<file path="src/rtl/instr_fetch.sv">
// -----------------------------------------------------------------------------
// instr_fetch -- single-issue instruction fetch unit.
//
// Fetches one 16-bit instruction at a time from an 8-bit addressed instruction
// memory, holds it for the downstream stage until it is consumed, and then
// advances the PC. A redirect (taken branch/jump) reloads the PC from
// RedirectPC and drops whatever was in flight. Opcode 4'hF (HALT) stops
// fetching until the next redirect or reset.
//
// Optional feature (compile-time macro IF_TIMEOUT_EN):
//   When defined, 16 consecutive FETCH cycles without ImemValid set the sticky
//   FetchErr flag and halt the unit. When undefined, FETCH waits forever and
//   FetchErr is tied low.
//
// Ports:
//   clk        in   1   clock, rising edge
//   rst_n      in   1   asynchronous active-low reset
//   ImemAddr   out  8   fetch address (always the internal PC)
//   ImemReq    out  1   fetch request, high only while fetching
//   ImemData   in   16  instruction word, sampled when ImemReq && ImemValid
//   ImemValid  in   1   memory response strobe
//   Stall      in   1   downstream hold; issued instruction not consumed
//   Redirect   in   1   branch/jump taken, one-cycle pulse
//   RedirectPC in   8   redirect target, valid with Redirect
//   Instr      out  16  issued instruction
//   Opcode     out  4   Instr[15:12]
//   InstrValid out  1   Instr/Opcode/IssuePC valid
//   IssuePC    out  8   address of the instruction in Instr
//   FetchErr   out  1   sticky fetch-timeout flag
// -----------------------------------------------------------------------------
module instr_fetch (
  input  logic        clk,
  input  logic        rst_n,
  output logic [7:0]  ImemAddr,
  output logic        ImemReq,
  input  logic [15:0] ImemData,
  input  logic        ImemValid,
  input  logic        Stall,
  input  logic        Redirect,
  input  logic [7:0]  RedirectPC,
  output logic [15:0] Instr,
  output logic [3:0]  Opcode,
  output logic        InstrValid,
  output logic [7:0]  IssuePC,
  output logic        FetchErr
);

  typedef enum logic [1:0] {
    IDLE   = 2'd0,
    FETCH  = 2'd1,
    ISSUE  = 2'd2,
    HALTED = 2'd3
  } state_e;

  localparam logic [3:0] OP_HALT = 4'hF;

  state_e      state_q, state_d;
  logic [7:0]  pc_q, pc_d;
  logic [15:0] instr_q, instr_d;
  logic [7:0]  issue_pc_q, issue_pc_d;
  logic        valid_q, valid_d;

`ifdef IF_TIMEOUT_EN
  localparam logic [3:0] TMO_LAST = 4'd15;  // 16th consecutive empty cycle
  logic [3:0]  tmo_cnt_q, tmo_cnt_d;
  logic        fetch_err_q, fetch_err_d;
`endif

  // ---------------------------------------------------------------------------
  // Next-state logic
  // ---------------------------------------------------------------------------
  always_comb begin
    // NOTE: every signal gets a default before any branch so the block can
    // never infer a latch on a path that forgets to assign it.
    state_d    = state_q;
    pc_d       = pc_q;
    instr_d    = instr_q;
    issue_pc_d = issue_pc_q;
    valid_d    = valid_q;
`ifdef IF_TIMEOUT_EN
    // Counter only survives while staying in FETCH without a response; every
    // other path (entering FETCH, redirect, response) restarts it from zero.
    tmo_cnt_d   = '0;
    fetch_err_d = fetch_err_q;
`endif

    if (state_q == IDLE) begin
      // Redirect is meaningless before the first fetch; just start.
      state_d = FETCH;
    end else if (Redirect) begin
      // Redirect beats response, stall and consume in the same cycle.
      pc_d    = RedirectPC;
      valid_d = 1'b0;
      state_d = FETCH;
    end else begin
      case (state_q)
        FETCH: begin
          if (ImemValid) begin
            instr_d    = ImemData;
            issue_pc_d = pc_q;
            valid_d    = 1'b1;
            state_d    = ISSUE;
          end else begin
`ifdef IF_TIMEOUT_EN
            if (tmo_cnt_q == TMO_LAST) begin
              fetch_err_d = 1'b1;
              state_d     = HALTED;
            end else begin
              tmo_cnt_d = tmo_cnt_q + 4'd1;
            end
`endif
          end
        end
        ISSUE: begin
          if (!Stall) begin
            valid_d = 1'b0;
            // A consumed HALT parks the PC on itself.
            if (instr_q[15:12] == OP_HALT) begin
              state_d = HALTED;
            end else begin
              pc_d    = pc_q + 8'd1;  // 8-bit add wraps 0xFF -> 0x00
              state_d = FETCH;
            end
          end
        end
        default: ;  // HALTED: only Redirect (above) or reset leaves
      endcase
    end
  end

  // ---------------------------------------------------------------------------
  // State registers
  // ---------------------------------------------------------------------------
  // NOTE: sequential state uses non-blocking assignments so every register
  // samples the pre-edge values regardless of statement order.
  always_ff @(posedge clk or negedge rst_n) begin
    if (!rst_n) begin
      state_q    <= IDLE;
      pc_q       <= '0;
      instr_q    <= '0;
      issue_pc_q <= '0;
      valid_q    <= 1'b0;
    end else begin
      state_q    <= state_d;
      pc_q       <= pc_d;
      instr_q    <= instr_d;
      issue_pc_q <= issue_pc_d;
      valid_q    <= valid_d;
    end
  end

`ifdef IF_TIMEOUT_EN
  always_ff @(posedge clk or negedge rst_n) begin
    if (!rst_n) begin
      tmo_cnt_q   <= '0;
      fetch_err_q <= 1'b0;
    end else begin
      tmo_cnt_q   <= tmo_cnt_d;
      fetch_err_q <= fetch_err_d;
    end
  end

  assign FetchErr = fetch_err_q;
`else
  assign FetchErr = 1'b0;
`endif

  // ---------------------------------------------------------------------------
  // Outputs
  // ---------------------------------------------------------------------------
  assign ImemAddr   = pc_q;
  assign ImemReq    = (state_q == FETCH);
  assign Instr      = instr_q;
  assign Opcode     = instr_q[15:12];
  assign InstrValid = valid_q;
  assign IssuePC    = issue_pc_q;

endmodule

</file>
<file path="config.mk">
export PLATFORM = ihp-sg13g2
export DESIGN_NAME = instr_fetch
export DESIGN_NICKNAME = d
export VERILOG_FILES = /design/src/rtl/instr_fetch.sv
export SDC_FILE = /design/constraint.sdc
export NUM_CORES = 1
export LEC_CHECK = 0
export BUFFER_PORTS_ARGS = -buffer_cell sg13g2_buf_2
export CAP_MARGIN = 20
export CORE_ASPECT_RATIO = 1.4
export CORE_MARGIN = 20
export CORE_UTILIZATION = 50
export CTS_BUF_LIST = sg13g2_buf_4 sg13g2_buf_8 sg13g2_buf_16
export DETAILED_ROUTE_END_ITERATION = 10
export GPL_TIMING_DRIVEN = 0
export PLACE_DENSITY = 0.8
export SLEW_MARGIN = 20
export SYNTH_ARGS = -nofsm -noshare
export SYNTH_HDL_FRONTEND = slang
export SYNTH_SLANG_ARGS = --single-unit
</file>
<file path="constraint.sdc">
create_clock -name clk -period 1.3 [get_ports clk]
set_input_delay 0.26 -clock clk [delete_from_list [all_inputs] [get_ports clk]]
set_output_delay 0.26 -clock clk [all_outputs]
set_load 0.02 [all_outputs]
</file>
==> reports/qor_table.md, run 1 <==
| Parameter | Reported | Unit |
|---|---|---|
| Outcome | complete, no violations | - |
| FF+latch count, synth | 35 | - |
| Num ports | 68 | - |
| Reg2Reg Launch Point | state_q[0]$_DFFE_PN0P_ | - |
| Multi-input gate area in the final layout | 1165 | um2 |
| Count of antenna diodes in the layout | 0 | - |
| Starting utilization of the core area | 52.05 | % |
| Post-layout util | 66.39 | % |
| Max Clock Freq | 856.8 | MHz |
| Wire length of the first global-routing pass | 9.547 | mm |
| DRC marker count from the first detailed-route iteration | 89 | - |
| Longest individual stage delay on the worst path | 0.27 | ns |
| Req. time, crit path | 1.39 | ns |
| Max stage delay cell, worst path | sg13g2_dfrbpq_1 | - |
| Routability cong. | 0.5054 | - |
| Worst VDD drop | 0.003746 | V |
| Actual slew at the worst max-slew pin | 0.2319 | ns |
| Cell-by-cell trace of the critical path | nor2b_2 -> and2_1 -> buf_8 -> buf_16 -> buf_2 -> mux2_1 | - |
| Library cell used as clock root buffer | sg13g2_buf_4 | - |
| Data arrival, critical path | 1.26 | ns |
| Die Outline Area | 14,270 | um2 |
| Source of the critical timing path | state_q[0]$_DFFE_PN0P_ | - |
| Setup Skew | 0.005785 | ns |
| Total of fill cells in the finished design | 291 | - |
| Worst path bufs/invs | 3 | - |
| Clock latency reported for the late side of the worst-skew pair | 0.21 | ns |
| Endpoint class of the critical path | flop | - |
| Ratio of routed vias to standard cells | 5.778 | - |
| Post-cts hold buffer count | 0 | - |
| Sw frac | 23.94 | % |
| Crit path launch type | flop | - |
| Cell variety after synth | 27 | - |
| Mean instance size in the synthesized netlist | 20.99 | um2 |
| Reported net switching power | 764.7 | uW |
| Post-synthesis cell count | 149 | - |
| Overall die height | 133.6 | um |
| 1st-pass router iterations | 4 | - |
| Syn Nets | 178 | - |
| Largest net degree at the start of global routing | 9 | - |
| Pint | 2.430 | mW |
| Max cap viols | 0 | - |
| Post-route worst setup slack | 0.1329 | ns |
| Total half-perimeter wirelength after legalization and detailed placement | 5.257 | mm |
| Commonest cells after routing, fill and taps aside | 68 x sg13g2_buf_2, 35 x sg13g2_dfrbpq_1, 24 x sg13g2_mux2_1, 18 x sg13g2_buf_1, 14 x sg13g2_nand3_1 | - |
| Clock power frac | 15.5 | % |
| Period utilization | 89.78 | % |
| Global Route Usage Sum | 6.198 | % |
| Class of the tightest hold or removal check | in -> reg | - |
| Max H-tree Level | 3 | - |
| Number of setup violations in the final report | 0 | - |
| Number of cell rows | 24 | - |
| # Taps | 0 | - |
| Seq pwr share | 59.9 | % |
| Area added between synthesis and finish | 27.55 | % |
| Residual DRC count | 0 | - |
| CTS tree | built | - |
| Dpl ws | -0.002369 | ns |
| LEAKAGE | 154.2 | nW |
| Part of the total power dissipated in combinational logic | 24.6 | % |
| Highest fanout seen on the critical path | 8 | - |
| Gr ovfl total | 0 | - |
| Clk pin slew, worst setup/hold paths | 0.04 | ns |
| Share of post-route cells with drive strength above 1 | 37.04 | % |
| Power Dens Cells | 800.7 | nW/um2 |
| Number of global-route vias before repair | 1,374 | - |
| Total Nets Final | 269 | - |
| Register-to-register path setup slack | 0.13 | ns |
| Post-route minimum period | 1.167 | ns |
| Slew HR | 90.75 | % |
| Max-fanout violation count | 0 | - |
| Buffers inserted during post-CTS setup optimization | 0 | - |
| Type of the worst setup path | reg -> reg | - |
| Maximum clock path buffer count | 2 | - |
| Total number of yosys warnings | 1 | - |
| Horizontal die dimension | 106.8 | um |
| Mapped Area | 3128 | um2 |
| Number of nets still failing antenna checks after routing | 0 | - |
| Clk sink count | 35 | - |
| Detail-routed net length per standard cell | 25.95 | um |
| CORE AREA | 6009 | um2 |
| Unrepaired setup endpoints after global routing | false | - |
| Most common cell after layout, fill and taps aside | sg13g2_buf_2 | - |
| Register area share after synthesis | 54.82 | % |
| Hold Vio Cnt, Final | 0 | - |
| Number of pins with negative max-slew slack in the final report | 0 | - |
| Post-Route WL | 6.305 | mm |
| Overall via count from detail_route | 1,404 | - |
| Storage element area | 1715 | um2 |
| Initial antenna violation count | 0 | - |
| Worst hold start | ImemData[13] | - |
| Family with the most delay on the worst path | buffers and inverters | - |
| Number of buffers inserted by port buffering | 66 | - |
| Number of buffers inserted during clock tree synthesis | 9 | - |
[layout make-up]
class                   instances  area share (%)
inverters                       3          0.4093
tie cells                       1          0.1819
clock inverters                 5          0.6821
flip-flops and latches         35           42.97
multi-input cells              97           29.19
clock buffers                   9           3.274
plain buffers                  13           5.639
repair buffers                 80           17.64
[logic make-up after synthesis]
logic type / share of synthesized area (%)
muxes: 13.92
other: 0.2320
buffers and inverters: 7.715
DFF: 54.82
and+or+nand+nor: 16.24
AOI/OAI and AO/OA: 7.071
[registers in the layout, summed over array words and instances, names as in the netlist]
register / count
ImemAddr: 8
InstrValid: 1
state_q: 2
IssuePC: 8
Instr: 16
[path summary, 6_finish.rpt]
path / end / depth (start not counted)
min in group asynchronous: Instr[7]$_DFFE_PN0P_ / 2
max reg2reg: Instr[5]$_DFFE_PN0P_ / 6
max: Instr[5]$_DFFE_PN0P_ / 6
min: Instr[13]$_DFFE_PN0P_ / 2
max in group asynchronous: ImemAddr[2]$_DFFE_PN0P_ / 3
min reg2reg: IssuePC[4]$_DFFE_PN0P_ / 1
[power by group through the flow]
stage | clock [mW] | sequential (mW) | combinational, mW
2_1_floorplan | 0 | 2.06 | 0.293
3_3_place_gp | 0 | 1.93 | 0.762
3_5_place_dp | 0 | 1.93 | 0.792
4_1_cts | 0.510 | 1.92 | 0.795
5_1_grt | 0.546 | 1.94 | 0.839
6_report | 0.496 | 1.91 | 0.786
[worst reg2reg max path, stage by stage (launching register included)]
cell and delay (ns):
sg13g2_dfrbpq_1 0.27, sg13g2_nor2b_2 0.17, sg13g2_and2_1 0.12, sg13g2_buf_8 0.10, sg13g2_buf_16 0.07, sg13g2_buf_2 0.13, sg13g2_mux2_1 0.19
[synthesized netlist by cell type]
master           instances  area, um2
sg13g2_dfrbpq_1         35       1715
sg13g2_mux2_1           24      435.5
sg13g2_nand3_1          14      127.0
sg13g2_o21ai_1          11      99.79
sg13g2_nor2b_1           8      72.58
sg13g2_buf_1             6      43.55
sg13g2_a22oi_1           5      54.24
sg13g2_nand4_1           5      54.43
sg13g2_nand2_1           4      29.03
sg13g2_nor3_1            4      36.29
sg13g2_or2_1             4      36.29
sg13g2_a21oi_1           3      27.22
sg13g2_buf_4             3      43.55
sg13g2_inv_1             3      16.33
sg13g2_a21o_1            2      25.40
sg13g2_and2_1            2      18.14
sg13g2_buf_16            2      90.72
sg13g2_buf_8             2      47.17
sg13g2_nor2_2            2      21.77
sg13g2_nor4_1            2      21.77
sg13g2_nor4_2            2      43.55
sg13g2_a21oi_2           1      14.52
sg13g2_and3_1            1      12.70
sg13g2_nor2_1            1      7.258
sg13g2_nor2b_2           1      12.70
sg13g2_or4_1             1      14.52
sg13g2_tielo             1      7.258
[stage by stage]
stage | hold WS (ns) | instance area [um2] | power (mW) | instances | TNS (ns)
after CTS | 0.2287 | 3986 | 3.222 | 243 | 0
after global routing | 0.2234 | 3990 | 3.323 | 243 | 0
after global placement | 0.3077 | 3727 | 2.692 | 215 | 0
after detailed placement | 0.3085 | 3828 | 2.722 | 229 | -0.002369
final | 0.2370 | 3990 | 3.195 | 243 | 0
after floorplan | 0.3277 | 3128 | 2.355 | 149 | 0
[routing by layer]
layer / part of all wire, % / track usage [%] / wire length (um) / up-vias
Metal1: - / - / - / 744
Metal2: 57 / 17.34 / 3574 / 628
Metal3: 41 / 8.475 / 2590 / 32
Metal4: 2.2 / 0 / 140 / 0
Metal5: 0 / 0 / 0 / -
[repair_timing]
| item | 4_1_cts | 5_1_grt |
|---|---|---|
| gates resized for setup | 0 | 2 |
| setup endpoints to repair | 0 | 16 |
| endpoints found under the hold margin | 0 | 0 |
Note: power is estimated with default switching activity, not from simulation.
==> inputs of run 2 (changes only) <==
--- a/config.mk
+++ b/config.mk
@@ -12,7 +12,6 @@
 export CORE_UTILIZATION = 50
 export CTS_BUF_LIST = sg13g2_buf_4 sg13g2_buf_8 sg13g2_buf_16
 export DETAILED_ROUTE_END_ITERATION = 10
-export GPL_TIMING_DRIVEN = 0
 export PLACE_DENSITY = 0.8
 export SLEW_MARGIN = 20
 export SYNTH_ARGS = -nofsm -noshare
==> run 2 against run 1 <==
  * Clock skew down 0.0039 ns
  * First-iteration DRC count down 29%
  * Sequential share of layout area up 1.8 points
==> reports/qor_table.md, run 2 (synthesis gave the netlist of run 1 again) <==
| Parameter | Reported | Unit | vs previous |
|---|---|---|---|
| DRC marker count from the first detailed-route iteration | 63 | - | -29% |
| Reg2Reg Launch Point | Instr[15]$_DFFE_PN0P_ | - |  |
| Starting utilization of the core area | 52.05 | % | unchanged |
| Sw frac | 24.18 | % | +0.24 points |
| Library cell used as clock root buffer | sg13g2_buf_4 | - |  |
| Count of antenna diodes in the layout | 0 | - | unchanged |
| Gr ovfl total | 0 | - | unchanged |
| Total Nets Final | 259 | - | -3.7% |
| Hold-critical path depth | 2 | - | unchanged |
| Max-fanout violation count | 0 | - | unchanged |
| Detail-routed net length per standard cell | 26.24 | um | +1.1% |
| Slew HR | 90.82 | % | about the same |
| Horizontal die dimension | 106.8 | um | unchanged |
| Reg-to-Reg End | ImemAddr[4]$_DFFE_PN0P_ | - |  |
| Post-route cell area | 3832 | um2 | -4.0% |
| Total of fill cells in the finished design | 309 | - | +6.2% |
| Post-cts hold buffer count | 0 | - | unchanged |
| CORE AREA | 6009 | um2 | unchanged |
| Routability cong. | 0.5059 | - | about the same |
| Maximum clock path buffer count | 2 | - | unchanged |
| Logic depth of the worst register-to-register path | 5 | - | -1 |
| # Taps | 0 | - | unchanged |
| Overall via count from detail_route | 1,344 | - | -4.3% |
| Post-cts repair resize count | 0 | - | unchanged |
| Setup Skew | 0.001869 | ns | -0.003916 ns |
| Area added between synthesis and finish | 22.51 | % |  |
| Max H-tree Level | 3 | - | unchanged |
| Seq pwr share | 60.5 | % | +0.6 points |
| Power Dens Cells | 827.9 | nW/um2 | +3.4% |
| Most common cell after layout, fill and taps aside | sg13g2_buf_2 | - |  |
| Buffers inserted during post-CTS setup optimization | 0 | - | unchanged |
| Post-Route WL | 6.113 | mm | -3.0% |
| Residual DRC count | 0 | - | unchanged |
| Instance area at placement | 3674 | um2 | -4.0% |
| Clock latency reported for the late side of the worst-skew pair | 0.21 | ns | about the same |
| Period utilization | 82.42 | % | -7.4 points |
| Actual slew at the worst max-slew pin | 0.2301 | ns | -0.001803 ns |
| Data arrival, critical path | 1.15 | ns | -0.11 ns |
| Commonest cells after routing, fill and taps aside | 66 x sg13g2_buf_2, 35 x sg13g2_dfrbpq_1, 24 x sg13g2_mux2_1, 14 x sg13g2_nand3_1, 14 x sg13g2_buf_1 | - |  |
| Class of the tightest hold or removal check | in -> reg | - |  |
| Die Outline Area | 14,270 | um2 | unchanged |
| Setup Total Neg Slack | 0 | ns | unchanged |
| Register-to-register path setup slack | 0.23 | ns | +0.10 ns |
| Total half-perimeter wirelength after legalization and detailed placement | 5.085 | mm | -3.3% |
| Pint | 2.405 | mW | -1.0% |
| Number of buffers inserted by port buffering | 66 | - | unchanged |
| Reported net switching power | 767.1 | uW | +0.31% |
| Flip-flop count of the largest register, all copies and words added | 16 | - | unchanged |
| Crit path launch type | flop | - |  |
| Hold Vio Cnt, Final | 0 | - | unchanged |
| Global Route Usage Sum | 5.938 | % | -0.26 points |
| Share of post-route cells with drive strength above 1 | 36.05 | % | -0.99 points |
| LEAKAGE | 160.4 | nW | +4.1% |
| Max cap viols | 0 | - | unchanged |
| Largest net degree at the start of global routing | 9 | - | unchanged |
| Type of the worst setup path | reg -> reg | - |  |
| Clk sink count | 35 | - | unchanged |
| Part of the total power dissipated in combinational logic | 23.5 | % | -1.1 points |
| Overall die height | 133.6 | um | unchanged |
| Number of nets still failing antenna checks after routing | 0 | - | unchanged |
| Clk pin slew, worst setup/hold paths | 0.04 | ns | about the same |
| Worst hold margin | 0.2357 | ns | -0.001263 ns |
| Number of cell rows | 24 | - | unchanged |
| Clock power frac | 15.9 | % | +0.4 points |
| Ratio of routed vias to standard cells | 5.768 | - | -0.17% |
| Number of pins with negative max-slew slack in the final report | 0 | - | unchanged |
| Max Clock Freq | 933.3 | MHz | +8.9% |
| Num ports | 68 | - | unchanged |
| 1st-pass router iterations | 4 | - | unchanged |
| Worst VDD drop | 0.008937 | V | +140% |
| Number of setup violations in the final report | 0 | - | unchanged |
| Wire length of the first global-routing pass | 8.949 | mm | -6.3% |
| Source of the critical timing path | Instr[15]$_DFFE_PN0P_ | - |  |
| CTS tree | built | - |  |
| Outcome | complete, no violations | - |  |
| Unrepaired setup endpoints after global routing | false | - |  |
| Endpoint class of the critical path | flop | - |  |
| Req. time, crit path | 1.38 | ns | about the same |
| Number of buffers inserted during clock tree synthesis | 9 | - | unchanged |
| Initial antenna violation count | 0 | - | unchanged |
| Highest fanout seen on the critical path | 8 | - | unchanged |
| Post-route minimum period | 1.072 | ns | -0.09562 ns |
| Last element of the critical path | ImemAddr[4]$_DFFE_PN0P_ | - |  |
| Number of global-route vias before repair | 1,303 | - | -5.2% |
-- run 2: cell types whose count changed in the layout (fill, tap and decap cells not counted) --
cell and change:
sg13g2_buf_1 -4, sg13g2_buf_16 -2, sg13g2_buf_2 -2, sg13g2_buf_4 -3, sg13g2_buf_8 +1
-- run 2: worst min-delay path by stage --
stage | to | from | slack [ns]
floorplan | state_q[1]$_DFFE_PN0P_ | state_q[1]$_DFFE_PN0P_ | 0.33
global placement | Instr[0]$_DFFE_PN0P_ | Instr[0]$_DFFE_PN0P_ | 0.31
detailed placement | Instr[9]$_DFFE_PN0P_ | Instr[9]$_DFFE_PN0P_ | 0.31
CTS | Instr[14]$_DFFE_PN0P_ | ImemData[14] | 0.23
global route | Instr[9]$_DFFE_PN0P_ | ImemData[9] | 0.22
finish | Instr[10]$_DFFE_PN0P_ | ImemData[10] | 0.24
-- run 2: cell type report --
cell class	count	area, um2	area share (%)
sequential	35	1715	44.74
multi-input combinational	97	1165	30.40
timing repair buffer	83	771.1	20.12
clock buffer	9	130.6	3.409
clock inverter	5	27.22	0.7102
inverter	3	16.33	0.4261
tie	1	7.258	0.1894
-- run 2: power groups by stage --
stage          Clock [mW]  Sequential, mW  Combinational [mW]
6_report            0.506            1.92               0.747
5_1_grt             0.559            1.94               0.797
4_1_cts             0.510            1.92               0.756
3_5_place_dp            0            1.94               0.752
3_3_place_gp            0            1.93               0.741
2_1_floorplan           0            2.06               0.293
-- run 2: worst max-delay path, stage by stage (launching register included) --
cell	delay, ns
sg13g2_dfrbpq_1	0.21
sg13g2_nand4_1	0.20
sg13g2_a21oi_2	0.11
sg13g2_buf_1	0.19
sg13g2_nor4_2	0.09
sg13g2_nor4_2	0.13
-- run 2: metal layers --
metal / part of all wire [%] / global-route usage, % / routed length [um]
Metal4: 1.4 / 0 / 85
Metal3: 42 / 8.318 / 2551
Metal2: 57 / 16.35 / 3475
Metal5: 0 / 0 / 0
-- run 2: per-stage QoR --
stage	utilization, %	worst slack, ns	power [mW]	std cells
after CTS	63.77	0.2166	3.192	233
after global placement	61.14	0.1861	2.672	219
final	63.77	0.2285	3.172	233
after floorplan	-	0.3039	2.355	149
after detailed placement	61.14	0.1663	2.691	219
after global routing	63.77	0.1464	3.299	233
==> inputs of run 3 (changes only) <==
--- a/config.mk
+++ b/config.mk
@@ -5,11 +5,12 @@
 export SDC_FILE = /design/constraint.sdc
 export NUM_CORES = 1
 export LEC_CHECK = 0
+export ABC_AREA = 1
 export BUFFER_PORTS_ARGS = -buffer_cell sg13g2_buf_2
 export CAP_MARGIN = 20
 export CORE_ASPECT_RATIO = 1.4
 export CORE_MARGIN = 20
-export CORE_UTILIZATION = 50
+export CORE_UTILIZATION = 49
 export CTS_BUF_LIST = sg13g2_buf_4 sg13g2_buf_8 sg13g2_buf_16
 export DETAILED_ROUTE_END_ITERATION = 10
 export PLACE_DENSITY = 0.8
==> constraint.sdc (replaced) <==
create_clock -name clk -period 1 [get_ports clk]
set_input_delay 0.2 -clock clk [delete_from_list [all_inputs] [get_ports clk]]
set_output_delay 0.2 -clock clk [all_outputs]
set_load 0.02 [all_outputs]
==> run 3 against run 2 <==
  * Core utilization rose by 3.1 points
  * Clock power rose by 29%
  * First-iteration DRC count rose by 41%
  * Power increased by 54%
  * Critical path depth is the same
  * Combinational power is 90% higher
  * Clock-buffer cell count stayed put
  * Critical path type unchanged
  * Highest routed layer unchanged
==> reports/qor_table.md, run 3 <==
| Parameter | Reported | Unit | vs previous |
|---|---|---|---|
| Count of antenna diodes in the layout | 0 | - | unchanged |
| Flip-flop count of the largest register, all copies and words added | 16 | - | unchanged |
| Num ports | 68 | - | unchanged |
| Period utilization | 93.79 | % | +11 points |
| Power Dens Cells | 1308 | nW/um2 | +58% |
| Maximum clock path buffer count | 2 | - | unchanged |
| Total Power | 4.891 | mW | +54% |
| Starting utilization of the core area | 51.27 | % | -0.79 points |
| Part of the total power dissipated in combinational logic | 29.1 | % | +5.6 points |
| Routability cong. | 0.5364 | - | +6.0% |
| Wire length of the first global-routing pass | 9.144 | mm | +2.2% |
| Number of nets still failing antenna checks after routing | 0 | - | unchanged |
| Clock latency reported for the late side of the worst-skew pair | 0.22 | ns | about the same |
| Fraction of synthesized cell area taken by the top area cell type | 59.81 | % | +5.0 points |
| Setup Skew | 0.003069 | ns | +0.001200 ns |
| Cell variety after synth | 20 | - | -26% |
| Seq pwr share | 57.6 | % | -2.9 points |
| Syn Nets | 182 | - | +2.2% |
| Register area share after synthesis | 59.81 | % | +5.0 points |
| Most numerous cell types in the synthesized netlist | 35 x sg13g2_dfrbpq_1, 27 x sg13g2_nand2_1, 19 x sg13g2_mux2_1 | - |  |
| Mapped Area | 2867 | um2 | -8.4% |
| Max Clock Freq | 1066 | MHz | +14% |
| Req. time, crit path | 1.09 | ns | -0.29 ns |
| DRC marker count from the first detailed-route iteration | 89 | - | +41% |
| Type of the worst setup path | reg -> reg | - |  |
| Largest net degree at the start of global routing | 9 | - | unchanged |
| Total half-perimeter wirelength after legalization and detailed placement | 5.005 | mm | -1.6% |
| Highest signal layer in the routed design | Metal4 | - |  |
| Amount of wire on Metal3 after detailed routing | 2.580 | mm | +1.1% |
| Highest fanout seen on the critical path | 5 | - | -3 |
| Max-fanout violation count | 0 | - | unchanged |
| Register-to-register path setup slack | 0.06 | ns | -0.17 ns |
| Metal2 routed wirelength after detailed routing | 3.302 | mm | -5.0% |
| Max H-tree Level | 3 | - | unchanged |
| Library cell used as clock root buffer | sg13g2_buf_4 | - |  |
| Hold Vio Cnt, Final | 0 | - | unchanged |
| Detailed-routed wire length on Metal4 | 71 | um | -16% |
| Actual slew at the worst max-slew pin | 0.2574 | ns | +0.02735 ns |
| Instance area at placement | 3569 | um2 | -2.9% |
| Most numerous cell in the Yosys netlist | sg13g2_dfrbpq_1 | - |  |
| Pint | 3.557 | mW | +48% |
| FF+latch count, synth | 35 | - | unchanged |
| Share of post-route cells with drive strength above 1 | 38.59 | % | +2.5 points |
| Slew HR | 89.73 | % | -1.1 points |
| Unrepaired setup endpoints after global routing | false | - |  |
| Post-route minimum period | 0.9379 | ns | -0.1336 ns |
| Post-synthesis cell count | 153 | - | +2.7% |
| 1st-pass router iterations | 4 | - | unchanged |
| Commonest cells after routing, fill and taps aside | 69 x sg13g2_buf_2, 34 x sg13g2_dfrbpq_1, 27 x sg13g2_nand2_1, 19 x sg13g2_mux2_1, 15 x sg13g2_inv_1 | - |  |
| Gr ovfl total | 0 | - | unchanged |
| Area added between synthesis and finish | 30.44 | % |  |
| Outcome | complete, no violations | - |  |
| Clk sink count | 35 | - | unchanged |
| CORE AREA | 5592 | um2 | -6.9% |
| Residual DRC count | 0 | - | unchanged |
| Post-synth top flop | sg13g2_dfrbpq_1 | - |  |
| Reported net switching power | 1.333 | mW | +74% |
| Post-Route WL | 5.955 | mm | -2.6% |
| Endpoint class of the critical path | flop | - |  |
| Top post-synthesis cells by area | sg13g2_dfrbpq_1 60%, sg13g2_mux2_1 12%, sg13g2_nand2_1 6.8% | - |  |
| Overall die height | 130.5 | um | -2.3% |
| Setup Total Neg Slack | 0 | ns | unchanged |
| Post-cts hold buffer count | 0 | - | unchanged |
| Global Route Usage Sum | 6.354 | % | +0.42 points |
| Class of the tightest hold or removal check | in -> reg | - |  |
| Number of buffers inserted during clock tree synthesis | 9 | - | unchanged |
| Ratio of routed vias to standard cells | 5.386 | - | -6.6% |
| Data arrival, critical path | 1.03 | ns | -0.12 ns |
| Worst VDD drop | 0.01173 | V | +31% |
| Total Nets Final | 267 | - | +3.1% |
| Horizontal die dimension | 104.6 | um | -2.1% |
| Most common cell after layout, fill and taps aside | sg13g2_buf_2 | - |  |
| Total number of yosys warnings | 1 | - | unchanged |
| Number of global-route vias before repair | 1,350 | - | +3.6% |
| Number of cell rows | 23 | - | -4.2% |
| Clk pin slew, worst setup/hold paths | 0.04 | ns | about the same |
| Mean instance size in the synthesized netlist | 18.74 | um2 | -11% |
| Die Outline Area | 13,660 | um2 | -4.3% |
| # Taps | 0 | - | unchanged |
| Number of pins with negative max-slew slack in the final report | 0 | - | unchanged |
| Detail-routed net length per standard cell | 24.71 | um | -5.8% |
| Initial antenna violation count | 0 | - | unchanged |
| Overall via count from detail_route | 1,298 | - | -3.4% |
| Number of setup violations in the final report | 0 | - | unchanged |
| CTS tree | built | - |  |
| Total of fill cells in the finished design | 289 | - | -6.5% |
| Number of buffers inserted by port buffering | 66 | - | unchanged |
| Clock power frac | 13.4 | % | -2.5 points |
| Sw frac | 27.26 | % | +3.1 points |
| Post-route cell area | 3739 | um2 | -2.4% |
| Largest area contributor in the netlist | sg13g2_dfrbpq_1 | - |  |
| Crit path launch type | flop | - |  |
| LEAKAGE | 139.4 | nW | -13% |
| Max cap viols | 0 | - | unchanged |
run 3: cell types whose count changed after synthesis, sizes merged, moves of 3 or more:
cell / delta
buf: -3
mux2: -5
nand3: -6
nand2: +24
nor2b: -8
or2: -4
nor4: -4
nand4: -5
nor2: +10
inv: +9
a21oi: +5
a22oi: -4
run 3: critical path, cell delays in order (launching register included):
cell and delay, ns:
sg13g2_dfrbpq_1 0.22, sg13g2_nand3_1 0.17, sg13g2_nor3_1 0.18, sg13g2_nor2_1 0.07, sg13g2_nor3_1 0.12, sg13g2_a21oi_1 0.06
run 3: repair_timing:
item | in CTS | in global routing
setup buffers | 0 | 0
resized for setup | 0 | 5
endpoints found under the hold margin | 0 | 0
setup endpoints to repair | 0 | 16
run 3: path summary, 6_finish.rpt:
path,startpoint,end,depth (start not counted)
max,ImemAddr[1]$_DFFE_PN0P_,ImemAddr[5]$_DFFE_PN0P_,5
min,RedirectPC[0],ImemAddr[0]$_DFFE_PN0P_,3
max reg2reg,ImemAddr[1]$_DFFE_PN0P_,ImemAddr[5]$_DFFE_PN0P_,5
min reg2reg,IssuePC[6]$_DFFE_PN0P_,IssuePC[6]$_DFFE_PN0P_,2
max in group asynchronous,rst_n,Instr[9]$_DFFE_PN0P_,4
min in group asynchronous,rst_n,Instr[0]$_DFFE_PN0P_,1
run 3: through the flow:
step	hold WS (ns)	setup WS, ns	utilization [%]	instances
2_1_floorplan	0.2970	0.1210	-	153
3_3_place_gp	0.2770	0.05327	63.56	225
3_5_place_dp	0.2812	0.02655	63.82	227
4_1_cts	0.1520	0.03496	66.65	241
5_1_grt	0.1453	0.004864	66.87	241
6_report	0.1585	0.06210	66.87	241
run 3: power by group through the flow:
stage	Clock [mW]	Sequential [mW]	Combinational, mW
CTS	0.672	2.82	1.44
detailed placement	0	2.84	1.44
global route	0.728	2.86	1.54
global placement	0	2.82	1.41
floorplan	0	3.09	0.505
finish	0.654	2.82	1.42
run 3: layout make-up:
cell class	instances	area [um2]	share of cell area (%)
Clock buffer	9	130.6	3.493
Sequential cell	35	1716	45.90
Tie cell	1	7.258	0.1941
Multi-Input combinational cell	95	990.7	26.49
Inverter	12	68.95	1.844
Timing Repair Buffer	84	798.3	21.35
Clock inverter	5	27.22	0.7278
run 3: cell families (layout without fill, tap and decap cells):
| family | after synthesis | after routing | synth area share, % |
|---|---|---|---|
| flops | 35 | 35 | 59.81 |
| compound gates | 21 | 21 | 6.708 |
| other cells | 1 | 1 | 0.2532 |
| buf+inv | 22 | 110 | 5.633 |
| simple gates | 55 | 55 | 15.57 |
| mux | 19 | 19 | 12.03 |
run 3: layer usage:
| layer | GRT usage [%] | vias up |
|---|---|---|
| Metal2 | 16.58 | 580 |
| Metal4 | 0 | 0 |
| Metal3 | 9.663 | 16 |
| Metal1 | - | 702 |
| Metal5 | 0 | - |
